==> config.mk <==
export PLATFORM = asap7
export DESIGN_NAME = weight_fetch_ctrl
export DESIGN_NICKNAME = d
export VERILOG_FILES = /design/src/rtl/nar_pkg.sv /design/src/rtl/weight_skid_fifo.sv /design/src/rtl/weight_fetch_ctrl.sv
export SDC_FILE = /design/constraint.sdc
export NUM_CORES = 1
export LEC_CHECK = 0
export ABC_CLOCK_PERIOD_IN_PS = 620
export BUFFER_PORTS_ARGS = -buffer_cell BUFx2_ASAP7_75t_R
export CAP_MARGIN = 20
export CELL_PAD_IN_SITES_DETAIL_PLACEMENT = 1
export CELL_PAD_IN_SITES_GLOBAL_PLACEMENT = 1
export CORE_UTILIZATION = 39
export CORNER = TC
export CTS_CLUSTER_DIAMETER = 50
export CTS_CLUSTER_SIZE = 25
export DETAILED_ROUTE_END_ITERATION = 6
export PLACE_DENSITY_LB_ADDON = 0.1
export SYNTH_ARGS = -nofsm -noshare
export SYNTH_HDL_FRONTEND = slang
export SYNTH_SLANG_ARGS = --single-unit
export TNS_END_PERCENT = 100
==> constraint.sdc <==
# times in ps, capacitances in fF
create_clock -name clk -period 620 [get_ports clk]
set_input_delay 31 -clock clk [delete_from_list [all_inputs] [get_ports clk]]
set_output_delay 31 -clock clk [all_outputs]
set_load 5 [all_outputs]
==> src/rtl/nar_pkg.sv <==
// Shared types and constants for the neural accelerator weight path.
package nar_pkg;

  localparam int unsigned WEIGHT_W   = 8;
  localparam int unsigned WEIGHT_Q   = 7;
  localparam int unsigned ROM_ADDR_W = 8;
  localparam int unsigned ROM_DEPTH  = 256;

  typedef enum logic [1:0] {
    IDLE  = 2'd0,
    RUN   = 2'd1,
    DRAIN = 2'd2
  } state_e;

  // One weight beat with its neuron / layer boundary tags.
  typedef struct packed {
    logic signed [WEIGHT_W-1:0] data;
    logic                       last_in;
    logic                       last;
  } weight_beat_t;

endpackage

==> src/rtl/weight_skid_fifo.sv <==
// Two-entry FIFO of tagged weight beats; head is held in a flop so it drives
// the MAC side directly and stays stable while stalled.
module weight_skid_fifo
  import nar_pkg::*;
(
  input  logic         clk,
  input  logic         rst_n,
  input  logic         push,
  input  weight_beat_t push_beat,
  input  logic         pop,
  input  logic         flush,
  output weight_beat_t head,
  output logic         head_valid,
  output logic [1:0]   count_c
);

  weight_beat_t e0_q, e0_d;
  weight_beat_t e1_q, e1_d;
  logic         v0_q, v0_d;
  logic         v1_q, v1_d;
  logic         pop_ok_c;
  logic         push_ok_c;

  // Entry 1 is only ever valid when the head is valid.
  assign count_c    = {v1_q, v0_q & ~v1_q};
  assign head       = e0_q;
  assign head_valid = v0_q;
  assign pop_ok_c   = pop & v0_q;
  assign push_ok_c  = push & (~v1_q | pop_ok_c);

  // Next-state for storage: shift on pop, fill lowest free slot on push.
  always_comb begin
    e0_d = e0_q;
    e1_d = e1_q;
    v0_d = v0_q;
    v1_d = v1_q;
    if (flush) begin
      v0_d = 1'b0;
      v1_d = 1'b0;
    end else begin
      case ({push_ok_c, pop_ok_c})
        2'b10: begin
          if (!v0_q) begin
            e0_d = push_beat;
            v0_d = 1'b1;
          end else begin
            e1_d = push_beat;
            v1_d = 1'b1;
          end
        end
        2'b01: begin
          e0_d = e1_q;
          v0_d = v1_q;
          v1_d = 1'b0;
        end
        2'b11: begin
          if (v1_q) begin
            e0_d = e1_q;
            e1_d = push_beat;
          end else begin
            e0_d = push_beat;
          end
        end
        default: ;
      endcase
    end
  end

  // Storage registers.
  always_ff @(posedge clk or negedge rst_n) begin
    if (!rst_n) begin
      e0_q <= '0;
      e1_q <= '0;
      v0_q <= 1'b0;
      v1_q <= 1'b0;
    end else begin
      e0_q <= e0_d;
      e1_q <= e1_d;
      v0_q <= v0_d;
      v1_q <= v1_d;
    end
  end

endmodule

==> src/rtl/weight_fetch_ctrl.sv <==
// Walks the weights ROM window for one layer pass (neurons x inputs) and
// streams tagged weights to the MAC array over valid/ready.
module weight_fetch_ctrl
  import nar_pkg::*;
#(
  parameter int unsigned N      = WEIGHT_W,
  parameter int unsigned Q      = WEIGHT_Q,
  parameter int unsigned ADDR_W = ROM_ADDR_W,
  parameter int unsigned CNT_W  = 8
) (
  input  logic                clk,
  input  logic                rst_n,
  input  logic                start,
  input  logic                abort,
  input  logic [ADDR_W-1:0]   cfg_base,
  input  logic [CNT_W-1:0]    cfg_inputs,
  input  logic [CNT_W-1:0]    cfg_neurons,
  output logic                busy,
  output logic                done,
  output logic [ADDR_W-1:0]   rom_addr,
  input  logic signed [N-1:0] rom_data,
  output logic signed [N-1:0] w_data,
  output logic                w_valid,
  input  logic                w_ready,
  output logic                w_last_in,
  output logic                w_last
);

  // The beat struct is fixed to the ROM word; reject mismatched builds.
  if ((N != WEIGHT_W) || (Q >= N) || ((1 << ADDR_W) != ROM_DEPTH)) begin : g_bad_cfg
    $error("weight_fetch_ctrl: unsupported N/Q/ADDR_W");
  end

  state_e            state_q, state_d;
  logic [ADDR_W-1:0] addr_q, addr_d;
  logic [ADDR_W-1:0] rom_addr_q, rom_addr_d;
  logic [CNT_W-1:0]  in_cnt_q, in_cnt_d;
  logic [CNT_W-1:0]  neu_cnt_q, neu_cnt_d;
  logic [CNT_W-1:0]  inputs_q, inputs_d;
  logic [CNT_W-1:0]  neurons_q, neurons_d;
  logic              inflight_q, inflight_d;
  logic              tag_last_in_q, tag_last_in_d;
  logic              tag_last_q, tag_last_d;
  logic              busy_q, busy_d;
  logic              done_q, done_d;

  weight_beat_t      push_beat_c;
  weight_beat_t      head_c;
  logic              head_valid_c;
  logic [1:0]        fifo_count_c;
  logic              pop_c;
  logic              push_c;
  logic [1:0]        occ_c;
  logic              issue_c;
  logic              last_in_c;
  logic              last_c;

  assign pop_c     = head_valid_c & w_ready;
  assign push_c    = inflight_q & ~abort;
  // Occupancy after this cycle's pop; pop implies count >= 1 so no underflow.
  assign occ_c     = fifo_count_c + 2'(inflight_q) - 2'(pop_c);
  assign issue_c   = (state_q == RUN) && (occ_c < 2'd2) && !abort;
  assign last_in_c = (in_cnt_q == (inputs_q - CNT_W'(1)));
  assign last_c    = last_in_c && (neu_cnt_q == (neurons_q - CNT_W'(1)));

  assign push_beat_c = '{data: WEIGHT_W'(rom_data), last_in: tag_last_in_q, last: tag_last_q};

  weight_skid_fifo u_fifo (
    .clk        (clk),
    .rst_n      (rst_n),
    .push       (push_c),
    .push_beat  (push_beat_c),
    .pop        (pop_c),
    .flush      (abort),
    .head       (head_c),
    .head_valid (head_valid_c),
    .count_c    (fifo_count_c)
  );

  // Pass sequencing: start/config latch, read issue with tags, drain, abort.
  always_comb begin
    state_d       = state_q;
    addr_d        = addr_q;
    rom_addr_d    = rom_addr_q;
    in_cnt_d      = in_cnt_q;
    neu_cnt_d     = neu_cnt_q;
    inputs_d      = inputs_q;
    neurons_d     = neurons_q;
    inflight_d    = 1'b0;
    tag_last_in_d = tag_last_in_q;
    tag_last_d    = tag_last_q;
    busy_d        = busy_q;
    done_d        = 1'b0;

    case (state_q)
      IDLE: begin
        if (start) begin
          inputs_d  = cfg_inputs;
          neurons_d = cfg_neurons;
          if ((cfg_inputs == '0) || (cfg_neurons == '0)) begin
            done_d = 1'b1;
          end else begin
            state_d    = RUN;
            busy_d     = 1'b1;
            addr_d     = cfg_base;
            rom_addr_d = cfg_base;
            in_cnt_d   = '0;
            neu_cnt_d  = '0;
          end
        end
      end
      RUN: begin
        if (issue_c) begin
          rom_addr_d    = addr_q;
          addr_d        = addr_q + ADDR_W'(1);
          inflight_d    = 1'b1;
          tag_last_in_d = last_in_c;
          tag_last_d    = last_c;
          if (last_in_c) begin
            in_cnt_d  = '0;
            neu_cnt_d = neu_cnt_q + CNT_W'(1);
          end else begin
            in_cnt_d  = in_cnt_q + CNT_W'(1);
          end
          if (last_c) begin
            state_d = DRAIN;
          end
        end
      end
      DRAIN: begin
        if (pop_c && head_c.last && (fifo_count_c == 2'd1) && !inflight_q) begin
          state_d = IDLE;
          busy_d  = 1'b0;
          done_d  = 1'b1;
        end
      end
      default: begin
        state_d = IDLE;
        busy_d  = 1'b0;
      end
    endcase

    if (abort) begin
      state_d    = IDLE;
      busy_d     = 1'b0;
      done_d     = 1'b0;
      inflight_d = 1'b0;
    end
  end

  // Control registers.
  always_ff @(posedge clk or negedge rst_n) begin
    if (!rst_n) begin
      state_q       <= IDLE;
      addr_q        <= '0;
      rom_addr_q    <= '0;
      in_cnt_q      <= '0;
      neu_cnt_q     <= '0;
      inputs_q      <= '0;
      neurons_q     <= '0;
      inflight_q    <= 1'b0;
      tag_last_in_q <= 1'b0;
      tag_last_q    <= 1'b0;
      busy_q        <= 1'b0;
      done_q        <= 1'b0;
    end else begin
      state_q       <= state_d;
      addr_q        <= addr_d;
      rom_addr_q    <= rom_addr_d;
      in_cnt_q      <= in_cnt_d;
      neu_cnt_q     <= neu_cnt_d;
      inputs_q      <= inputs_d;
      neurons_q     <= neurons_d;
      inflight_q    <= inflight_d;
      tag_last_in_q <= tag_last_in_d;
      tag_last_q    <= tag_last_d;
      busy_q        <= busy_d;
      done_q        <= done_d;
    end
  end

  assign busy      = busy_q;
  assign done      = done_q;
  assign rom_addr  = rom_addr_q;
  assign w_valid   = head_valid_c;
  assign w_data    = N'(head_c.data);
  assign w_last_in = head_c.last_in;
  assign w_last    = head_c.last;

endmodule

======== Word-level counts from Yosys, hierarchy flattened ========
Index checks and enable logic that the tools add are counted.
storage, ports and cells
  register bits ........................... 77
  bits of input ports ..................... 37
  output and inout bits ................... 21
operators by class
  add/subtract/negate cells ............... 7
  order comparisons ....................... 1
  equal/unequal tests ..................... 22
  muxes and demuxes ....................... 45
  bitwise gates (word level) .............. 8
  reductions and logical operators ........ 25
operator list
  operator               number
  $mux W8                10
  $pmux W8 S2            4
  $mux W10               4
  $pmux W10 S3           1
  $add A8 B1 Y8 const B  3
  $pmux W10 S2           1
  $eq A8 B8 Y1           2
  $logic_not A8 Y1       2
  $sub A8 B1 Y8 const B  2
  $ne A3 B3 Y1 const B   5
  $mux W1                14
  $mux W2                6
  $ne A2 B2 Y1 const B   6
  $reduce_and A4 Y1      3
  $reduce_and A5 Y1      2
  $eq A2 B1 Y1 const B   3
  $eq A2 B2 Y1 const B   3
  $logic_and A1 B1 Y1    6
  $pmux W1 S2            3
  $pmux W2 S3            1
  $reduce_and A2 Y1      3
  $reduce_bool A3 Y1     2
  $and A1 B1 Y1          5
  $ne A2 B1 Y1 const B   2
  other kinds (12)       15

======== Logic depth before layout (Yosys ltp) ========
Gate-level depths: netlist of the first run.
  word-level depth ........................ 10
  depth in mapped cells ................... 9
  depth with buffers taken out ............ 7

======== Hierarchy ========
Synthesis of the first run repeated with hierarchy kept, for this count alone.
unflattened totals
  cells, all modules ...................... 475
  area total of the unflattened synthesis .. 66.412 µm²
by module, submodules not included
  module             times used  cells each  area each (µm²)  sequential area each (µm²)
  weight_fetch_ctrl  1           343         48.814           20.849
  weight_skid_fifo   1           132         17.598           8.340

======== Worst setup path after synthesis of the first run ========
Ideal clock, no wire load.
  kind .................................... reg2reg
  from .................................... reg inputs_q[2]
  to ...................................... reg neu_cnt_q[1]
  arrival ................................. 302.3 ps
  data required time ...................... 601.3 ps
  path slack .............................. 299.0 ps
  stages on the path, launching flop included .. 8
  buffers on the path ..................... 1
  cells stage by stage .................... DFFASRHQNx1 > AND5x2 > AND5x1 > OR2x4 > OA211x2 > BUFx6f > AND5x1 > AO21x2
between the ends
  word-level cells in the longest chain between the ends .. 4
ends and longest elaborated chain
  element                             line                      RTL
  from (decl)                         weight_fetch_ctrl.sv:39   logic [CNT_W-1:0] inputs_q, inputs_d;
  from (signal assigned)              weight_fetch_ctrl.sv:172  inputs_q <= inputs_d;
  $sub A8 B1 Y8                       weight_fetch_ctrl.sv:63   assign last_in_c = (in_cnt_q == (inputs_q - CNT_W'(1)));
  $eq A8 B8 Y1                        weight_fetch_ctrl.sv:63
  $ne A2 B2 Y1 (no source line)       --
  $reduce_and A5 Y1 (no source line)  --
  to (signal assigned)                weight_fetch_ctrl.sv:171  neu_cnt_q <= neu_cnt_d;
  to (decl)                           weight_fetch_ctrl.sv:38   logic [CNT_W-1:0] neu_cnt_q, neu_cnt_d;
No other way between the ends.
A chain may end at the register's enable or synchronous reset.

======== Final worst setup path of the first run ========
  from .................................... reg state_q[1]
  to ...................................... reg in_cnt_q[1]
between the ends
  word-level cells in the longest chain between the ends .. 5
ends and longest elaborated chain
  element                             line                                              RTL
  from (decl)                         weight_fetch_ctrl.sv:34                           state_e state_q, state_d;
  from (signal assigned)              weight_fetch_ctrl.sv:167                          state_q <= state_d;
  $eq A2 B1 Y1                        weight_fetch_ctrl.sv:62, weight_fetch_ctrl.sv:95
  $logic_and A1 B1 Y1 (2 in a row)    weight_fetch_ctrl.sv:62                           assign issue_c = (state_q == RUN) && (occ_c < 2'd2) && !abort;
  $ne A2 B2 Y1 (no source line)       --
  $reduce_and A4 Y1 (no source line)  --
  to (signal assigned)                weight_fetch_ctrl.sv:170                          in_cnt_q <= in_cnt_d;
  to (decl)                           weight_fetch_ctrl.sv:37                           logic [CNT_W-1:0] in_cnt_q, in_cnt_d;
Several ways; a longest one is shown, not always the timed one.

==> results of run 1 <==
-- registers in the layout, summed over array words and instances (netlist names) --
name and flops:
inputs_q 8, neu_cnt_q 8, tag_last_in_q 1, u_fifo.head_valid 1
state_q 2, tag_last_q 1, rom_addr 8, neurons_q 8
in_cnt_q 8, busy 1, inflight_q 1, addr_q 8
u_fifo.head 10, u_fifo.e1_q 10, u_fifo.v1_q 1, done 1
-- per-layer routing --
| layer | share of wire, % | track usage, % | up-vias | wire, um |
|---|---|---|---|---|
| M7 | 0 | 0 | - | 0 |
| M6 | 0 | 0 | 0 | 0 |
| M5 | 2.8 | 2.61 | 0 | 39 |
| M4 | 5.9 | 2.29 | 35 | 83 |
| M3 | 49 | 15.2 | 177 | 688 |
| M2 | 42 | 17.6 | 2742 | 589 |
| M1 | - | - | 1864 | - |
-- cells in the final DEF (no fill, tap or decap), types with 4 or more instances in the layout --
| cell type | n |
|---|---|
| AND2x2 | 11 |
| AND4x1 | 7 |
| NAND2x1 | 38 |
| XNOR2x2 | 20 |
| BUFx2 | 108 |
| AND5x1 | 10 |
| BUFx4 | 9 |
| OR4x1 | 10 |
| NOR2x1 | 26 |
| OR3x1 | 11 |
| AOI22x1 | 5 |
| AO21x1 | 35 |
| INVx1 | 52 |
| OAI21x1 | 13 |
| NOR3x1 | 4 |
| OR2x2 | 5 |
| TIEHIx1 | 77 |
| DFFASRHQNx1 | 77 |
| AND3x1 | 12 |
| AOI21x1 | 21 |
| OA211x2 | 22 |
| XOR2x2 | 6 |
| OR4x2 | 5 |
| OA21x2 | 22 |
-- final cells by class --
type                    instances  area [um^2]
clock inverters                 4        0.350
inverters                      53         2.33
clock buffers                  12         1.47
well taps                      96         2.80
fillers                      1131         87.6
flip-flops and latches         77         29.2
multi-input cells             305         33.6
tie cells                      77         3.37
repair buffers                112         8.69
-- worst max-delay path by stage --
stage	from	endpoint	slack (ps)	depth (start not counted)
finish	state_q[1]	in_cnt_q[1]	209	5
global route	state_q[1]	in_cnt_q[1]	189	5
CTS	state_q[1]	in_cnt_q[1]	205	5
detailed placement	state_q[1]	in_cnt_q[1]	206	5
global placement	state_q[1]	in_cnt_q[1]	215	5
floorplan	inputs_q[2]	neu_cnt_q[1]	299	7
-- power by group --
group / switching (W) / internal, W
Combinational: 0.0000951 / 0.0000821
Clock: 0.0000552 / 0.0000468
Sequential: 0.0000335 / 0.000159
Total: 0.000184 / 0.000288
-- critical path: stages (launching register included) --
cell and delay [ps]:
DFFASRHQNx1 96, NAND2x1 108, OR4x1 48, AND2x2 62, OA21x2 48, AND3x1 26
-- through the flow --
step	utilization (%)	area (um^2)	cells	setup WS, ps	total power (W)
floorplan	-	70.6	534	299	0.000337
global placement	44.6	75.6	667	215	0.000365
detailed placement	44.6	75.6	667	206	0.000368
CTS	47.7	80.8	729	205	0.000474
global route	48.3	81.8	736	189	0.000491
finish	48.3	81.8	736	209	0.000472
-- what timing repair did --
action / CTS / global route
setup endpoints to repair: 0 / 0
resized for setup: 0 / 0
hold buffers: 46 / 5
hold endpoints to repair: 30 / 24
-- cells by family (layout without fill, tap and decap cells) --
family                 after synthesis  in the layout  synth area share (%)
AND/OR/NAND/NOR                    146            146                  21.1
AO/OA/AOI/OAI                      133            133                  22.6
flip-flops                          77             77                  43.4
buffers and inverters               75            181                  6.61
XOR/XNOR                            26             26                  6.20
other                                1             77                0.0650
==> impl_metrics.ini, run 1 <==
[setup_path]
reg2reg_to = in_cnt_q[1]
required_ps = 669
path_class = reg2reg
r2r_cells = 5
path_max_fanout = 23
r2r_setup_slack_ps = 209
reg2reg_from = state_q[1]
endpoint_kind = flop
arrival_ps = 460
start_kind = flop

[clock_tree]
clockBufferDepth = 2
htree_num_levels = 3
cts_setup_buffers = 0
cts.clk_slew.worst_paths_ps = 26
root_buffer = BUFx4
tritoncts = done
insertion_delay_ps = 65
cts-buffers-inserted = 9
cts.sinks = 77

[synthesis]
syn_area_um2 = 67.3
avgSynthCellArea_um2 = 0.147
ys_warn_count = 1
async_reset_ff_share_pct = 100
synthDistinctLibCells = 41
synth_cells = 458
ys.flop_type = DFFASRHQNx1
yosysMostFrequentCell = DFFASRHQNx1
netlist_top_cells_area = DFFASRHQNx1 (43%), NAND2x1 (4.9%), XNOR2x2 (4.8%), AO21x1 (4.6%), OA211x2 (3.8%)
synth_top_area_share_pct = 43.4
yosysSeqAreaShare_pct = 43.4
synth-seq-cells = 77
synthTopCellsByCount = DFFASRHQNx1 (77), INVx1 (52), NAND2x1 (38)
yosysTopAreaCell = DFFASRHQNx1

[die]
fp.dieW_um = 15.1
rows = 48
core_area_um2 = 169
die_h_um = 15.1
start_util_pct = 39.7
ioPinCount = 58
fp.dieArea_um2 = 229

[worst_hold_path]
holdPathEnd = u_fifo.e1_q[3]
hp-class = in2reg
hold_start = rom_data[1]
hold_path_depth = 3

[route]
ant_nets = 0
drtIter0Drc = 108
num_vias = 4818
routed_wl_um = 1400
firstDrtPassIters = 4
drc = 0
via_per_inst = 6.55
wl_per_cell_um = 1.90

[timing]
fin_crit_sh_pct = 66.3
tightest_slew_ps = 189
rsz0062_at_grt = no
relSlewSlack_pct = 41.0
slew_viol_final = 0
hold_violations = 0
fin_skew_ps = 4.28
tns_ps = 0
whs_ps = 4.73
fin_crit_ps = 411
timing.fmax_ghz = 2.43
setup_violations = 0

[job]
cap_violations = 0

[cells_and_area]
layout-drive-gt1-share_pct = 36.4
finalNetCount = 672
antennaDiodeCount = 0
area_growth_pct = 21.6

[global_route]
grt_pass1_wl_um = 2270
grt_max_degree = 78
grt_pass1_vias = 4636
grt_overflow = 0
track_usage_pct = 7.71

[power_and_ir_drop]
ir_worst_vdd_uv = 1270
power_leakage_nw = 55.5
power_density_nw_per_um2 = 5770

[status]
status = finished clean

[place]
gp_congestion = 0.558
dpl.hpwl_um = 966
io_buffers = 57
Note: power is estimated with default switching activity, not from simulation.
==> inputs of run 2 (changes only) <==
--- a/config.mk
+++ b/config.mk
@@ -5,7 +5,7 @@
 export SDC_FILE = /design/constraint.sdc
 export NUM_CORES = 1
 export LEC_CHECK = 0
-export ABC_CLOCK_PERIOD_IN_PS = 620
+export ABC_CLOCK_PERIOD_IN_PS = 380
 export BUFFER_PORTS_ARGS = -buffer_cell BUFx2_ASAP7_75t_R
 export CAP_MARGIN = 20
 export CELL_PAD_IN_SITES_DETAIL_PLACEMENT = 1
==> constraint.sdc (replaced) <==
# times in ps, capacitances in fF
create_clock -name clk -period 380 [get_ports clk]
set_input_delay 19 -clock clk [delete_from_list [all_inputs] [get_ports clk]]
set_output_delay 19 -clock clk [all_outputs]
set_load 5 [all_outputs]
==> impl_metrics.ini, run 2 (synthesized netlist as in run 1, its figures left out) <==
[setup_path]
worst_path_largest_cell_delay_ps = 77
required_ps = 429
endpoint_kind = flop
arrival_ps = 404
cp_slowest_cell = DFFASRHQNx1
crit_buf_inv = 1
path_max_fanout = 22
path_cells = AND3x1, OA221x2, INVx1, AND2x2, OA21x2, AND3x1
cp_top_family = simple AND/OR/NAND/NOR gates
start_kind = flop
crit_top_cell = AND3x1
path_class = reg2reg

[global_route]
track_usage_pct = 7.65
grt_pass1_wl_um = 2280
grt_pass1_vias = 4826
grt_overflow = 0
grt_max_degree = 78

[status]
status = finished clean

[power_and_ir_drop]
power_density_nw_per_um2 = 9200
ir_worst_vdd_uv = 2230
power_leakage_nw = 56.1
p_total_w = 0.000759

[worst_hold_path]
hp-class = in2reg

[die]
rows = 48
fp.dieW_um = 15.1
fp.dieArea_um2 = 229
start_util_pct = 39.7
ioPinCount = 58
core_area_um2 = 169
die_h_um = 15.1

[route]
firstDrtPassIters = 3
wl_per_cell_um = 1.83
drtIter0Drc = 87
ant_nets = 0
num_vias = 4859
via_per_inst = 6.45
drc = 0
routed_wl_um = 1380

[timing]
setup_violations = 0
fin_crit_sh_pct = 93.3
tns_ps = 0
tightest_slew_ps = 181
post-route-worst-setup-slack_ps = 25.4
slew_viol_final = 0
relSlewSlack_pct = 43.4
fin_crit_ps = 355
hold_violations = 0
rsz0062_at_grt = no
whs_ps = 5.21
fin_skew_ps = 5.73
timing.fmax_ghz = 2.82

[cells_and_area]
antennaDiodeCount = 0
final_cell_mix = BUFx2 (123), DFFASRHQNx1 (77), TIEHIx1 (77)
final_common_cell = BUFx2
area_growth_pct = 22.7
layout-drive-gt1-share_pct = 38.1
finalNetCount = 690
fin_area_um2 = 82.5

[clock_tree]
cts_setup_buffers = 0
insertion_delay_ps = 65
cts.clk_slew.worst_paths_ps = 23
clockBufferDepth = 2
root_buffer = BUFx4
cts-buffers-inserted = 9
tritoncts = done
htree_num_levels = 3
cts.sinks = 77

[place]
place_ws_ps = 27.7
placed_cell_area_um2 = 76.2
gp_congestion = 0.537
dpl.hpwl_um = 969
io_buffers = 57

[job]
cap_violations = 0
==> run 2: cell types whose count changed in the layout (fill, tap and decap cells not counted) <==
| cell | change |
|---|---|
| BUFx16f | -2 |
| BUFx2 | +15 |
| BUFx3 | +5 |
| BUFx6f | +1 |
| BUFx8 | -1 |
| INVx6 | -1 |
==> run 2: metal layers <==
metal	wire length [um]	track usage, %	share of wire [%]
M2	574	16.9	42
M3	703	15.9	51
M4	71	2.34	5.1
M5	31	1.89	2.2
M6	0	0	0
M7	0	0	0
==> run 2: through the flow <==
| stage | util, % | cells |
|---|---|---|
| 3_5_place_dp | 45.0 | 673 |
| 4_1_cts | 48.7 | 753 |
| 6_report | 48.7 | 753 |
| 2_1_floorplan | - | 534 |
| 5_1_grt | 48.7 | 753 |
| 3_3_place_gp | 45.0 | 673 |
==> run 2: layout make-up <==
class | count | area [um^2]
Sequential cell | 77 | 29.2
Inverter | 53 | 2.33
Multi-Input combinational cell | 305 | 33.6
Clock inverter | 3 | 0.233
Tie cell | 77 | 3.37
Timing Repair Buffer | 130 | 9.65
Fill cell | 1159 | 86.8
Clock buffer | 12 | 1.37
Tap cell | 96 | 2.80
==> run 2: path summary, 6_finish.rpt <==
check / cells after the start / startpoint / endpoint / slack (ps)
max: 6 / state_q[0] / in_cnt_q[1] / 25
min: 5 / cfg_neurons[4] / neurons_q[4] / 5
max reg2reg: 6 / state_q[0] / in_cnt_q[1] / 25
min reg2reg: 1 / busy / busy / 57
max in group asynchronous: 4 / rst_n / neurons_q[4] / 324
min in group asynchronous: 4 / rst_n / rom_addr[5] / 8
==> run 2: what timing repair did <==
action / 4_1_cts / 5_1_grt
endpoints found under the setup margin: 0 / 0
hold buffers: 65 / 0
hold endpoints to repair: 129 / 0
resized for setup: 0 / 0
==> run 2: worst min-delay path: stages <==
cell and delay, ps:
BUFx2 15, BUFx2 19, INVx1 9, NAND2x1 9
OA21x2 15
==> run 2: power breakdown <==
| part | switching (W) | internal, W | leakage [nW] |
|---|---|---|---|
| Combinational | 0.000158 | 0.000136 | 41.0 |
| Sequential | 0.0000526 | 0.000259 | 13.2 |
| Clock | 0.0000846 | 0.0000683 | 1.94 |
==> inputs of run 3 (changes only) <==
--- a/config.mk
+++ b/config.mk
@@ -5,6 +5,7 @@
 export SDC_FILE = /design/constraint.sdc
 export NUM_CORES = 1
 export LEC_CHECK = 0
+export ABC_AREA = 1
 export ABC_CLOCK_PERIOD_IN_PS = 380
 export BUFFER_PORTS_ARGS = -buffer_cell BUFx2_ASAP7_75t_R
 export CAP_MARGIN = 20
==> impl_metrics.ini, run 3 <==
[cells_and_area]
antennaDiodeCount = 0
final_cell_mix = BUFx2 (110), INVx1 (80), DFFASRHQNx1 (77), TIEHIx1 (77), NOR2x1 (69)
multi_input_area_um2 = 37.0
area_growth_pct = 21.6
fill_cells = 1260
final_common_cell = BUFx2
seqCellArea_um2 = 29.2
fin_cells = 827
finalNetCount = 761
layout-drive-gt1-share_pct = 30.7

[route]
routed_wl_um = 1380
firstDrtPassIters = 2
m2Wirelength_um = 600
ant_nets = 0
m4_length_um = 62
via_per_inst = 6.13
drc = 0
wl_m3_um = 680
wl_per_cell_um = 1.67
drtIter0Drc = 47
num_vias = 5067

[setup_path]
path_max_fanout = 7
arrival_ps = 400
start_kind = flop
cp_slowest_cell = DFFASRHQNx1
r2r_cells = 11
reg2reg_from = inputs_q[2]
endpoint_kind = flop
reg2reg_to = neu_cnt_q[2]
timing.critical_path.from = inputs_q[2]
path_cells = NAND2x2, NOR2x2, NAND2x2, XOR2x2, NAND2x1, AOI21x1, AND2x2, AOI21x1, BUFx3, OAI21x1, NAND2x1
r2r_setup_slack_ps = 26
crit_buf_inv = 1
cp_top_family = simple AND/OR/NAND/NOR gates
path_class = reg2reg
required_ps = 426
worst_path_largest_cell_delay_ps = 86

[timing]
fin_crit_sh_pct = 93.2
fin_crit_ps = 354
hold_violations = 0
tns_ps = 0
setup_violations = 0
fin_skew_ps = 4.81
timing.fmax_ghz = 2.82
rsz0062_at_grt = no
slew_viol_final = 0
relSlewSlack_pct = 44.0
tightest_slew_ps = 179

[clock_tree]
cts-buffers-inserted = 9
clockBufferDepth = 2
tritoncts = done
htree_num_levels = 3
root_buffer = BUFx4
cts_setup_buffers = 0
cts_hold_buf = 52
cts.clk_slew.worst_paths_ps = 27
insertion_delay_ps = 65
cts.sinks = 77
cts_resized = 0

[place]
dpl.hpwl_um = 1020
dp_cells = 759
io_buffers = 57
gp_congestion = 0.570

[synthesis]
synthDistinctLibCells = 37
yosysSeqAreaShare_pct = 40.8
synth_comb_area_leader = simple AND/OR/NAND/NOR gates
synthTopCellsByCount = INVx1 (80), DFFASRHQNx1 (77), NOR2x1 (69)
ys_warn_count = 1
synth_cells = 533
yosys.area_share.simple_pct = 25.4
netlist_top_cells_area = DFFASRHQNx1 (41%), NOR2x1 (8.4%), AO21x1 (7.8%), NAND2x1 (6.1%), INVx1 (4.9%)
yosysMostFrequentCell = INVx1
avgSynthCellArea_um2 = 0.134
ys.flop_type = DFFASRHQNx1
yosysTopAreaCell = DFFASRHQNx1
synth_xor_area_share_pct = 4.95
synth_top_area_share_pct = 40.8
synth-seq-cells = 77
syn_area_um2 = 71.6
synth_compound_area_share_pct = 21.3
async_reset_ff_share_pct = 100
synth_fa_ha_area_share_pct = 0

[global_route]
grt_max_degree = 44
grt_pass1_vias = 5031
grt_pass1_wl_um = 2340
track_usage_pct = 7.29
grt_overflow = 0

[die]
fp.dieArea_um2 = 242
core_area_um2 = 179
ioPinCount = 58
rows = 49
die_h_um = 15.6
start_util_pct = 40.1
fp.dieW_um = 15.6

[status]
status = finished clean

[power_and_ir_drop]
ir_worst_vdd_uv = 2800
power_leakage_nw = 57.4
power_density_nw_per_um2 = 10500

[worst_hold_path]
hp-class = in2async

[job]
cap_violations = 0
## run 3: changes by cell type after synthesis, moves of 17 or more
cell     before  now
OA211x2      22    2
NOR2x1       26   69
INVx1        52   80
AO21x1       35   64
XNOR2x2      20    3
## run 3: metrics by stage
| stage | setup slack [ps] | utilization [%] | total power [W] | hold slack [ps] | area, um^2 |
|---|---|---|---|---|---|
| after detailed placement | 26.5 | 45.6 | 0.000747 | 45.3 | 81.5 |
| final | 25.9 | 48.8 | 0.000911 | 1.90 | 87.1 |
| after floorplan | 7.79 | - | 0.000680 | -2.16 | 74.9 |
| after global placement | 34.5 | 45.6 | 0.000741 | 44.8 | 81.5 |
| after CTS | 25.2 | 48.8 | 0.000918 | 1.09 | 87.1 |
| after global routing | 14.2 | 48.8 | 0.000950 | 0.685 | 87.1 |
## run 3: worst max-delay path by stage
| stage | to | slack [ps] | cells past startpoint |
|---|---|---|---|
| after floorplan | neu_cnt_q[0] | 8 | 10 |
| after global placement | neu_cnt_q[6] | 35 | 11 |
| after detailed placement | neu_cnt_q[2] | 26 | 11 |
| after CTS | neu_cnt_q[2] | 25 | 11 |
| after global routing | neu_cnt_q[2] | 14 | 11 |
| final | neu_cnt_q[2] | 26 | 11 |
## run 3: worst min-delay path, delay by kind of cell
kind / cells / cell delay [ps]
buf+inv: 3 / 79
## run 3: power by group
group	internal, W	switching [W]	leakage, nW
Clock	0.0000726	0.0000907	2.17
Combinational	0.000185	0.000232	42.6
Sequential	0.000280	0.0000504	12.6
## run 3: cell families after synthesis
logic type	after synthesis
buffers and inverters	101
DFF	77
AOI/OAI and AO/OA	144
xor gates and xnor gates	22
other	1
and+or+nand+nor	188
## run 3: area by class of cell
cell class                 count  area share, %
timing repair buffer         122           10.5
clock buffer                  12           1.61
tap                           98           3.28
multi-input combinational    354           42.5
tie                           77           3.87
sequential                    77           33.5
clock inverter                 4          0.402
inverter                      83           4.29
## run 3: metal layers
metal	track usage (%)	share of wire [%]
M2	17.2	44
M3	14.5	49
M4	1.83	4.5
M5	2.05	2.4
M6	0	0
M7	0	0
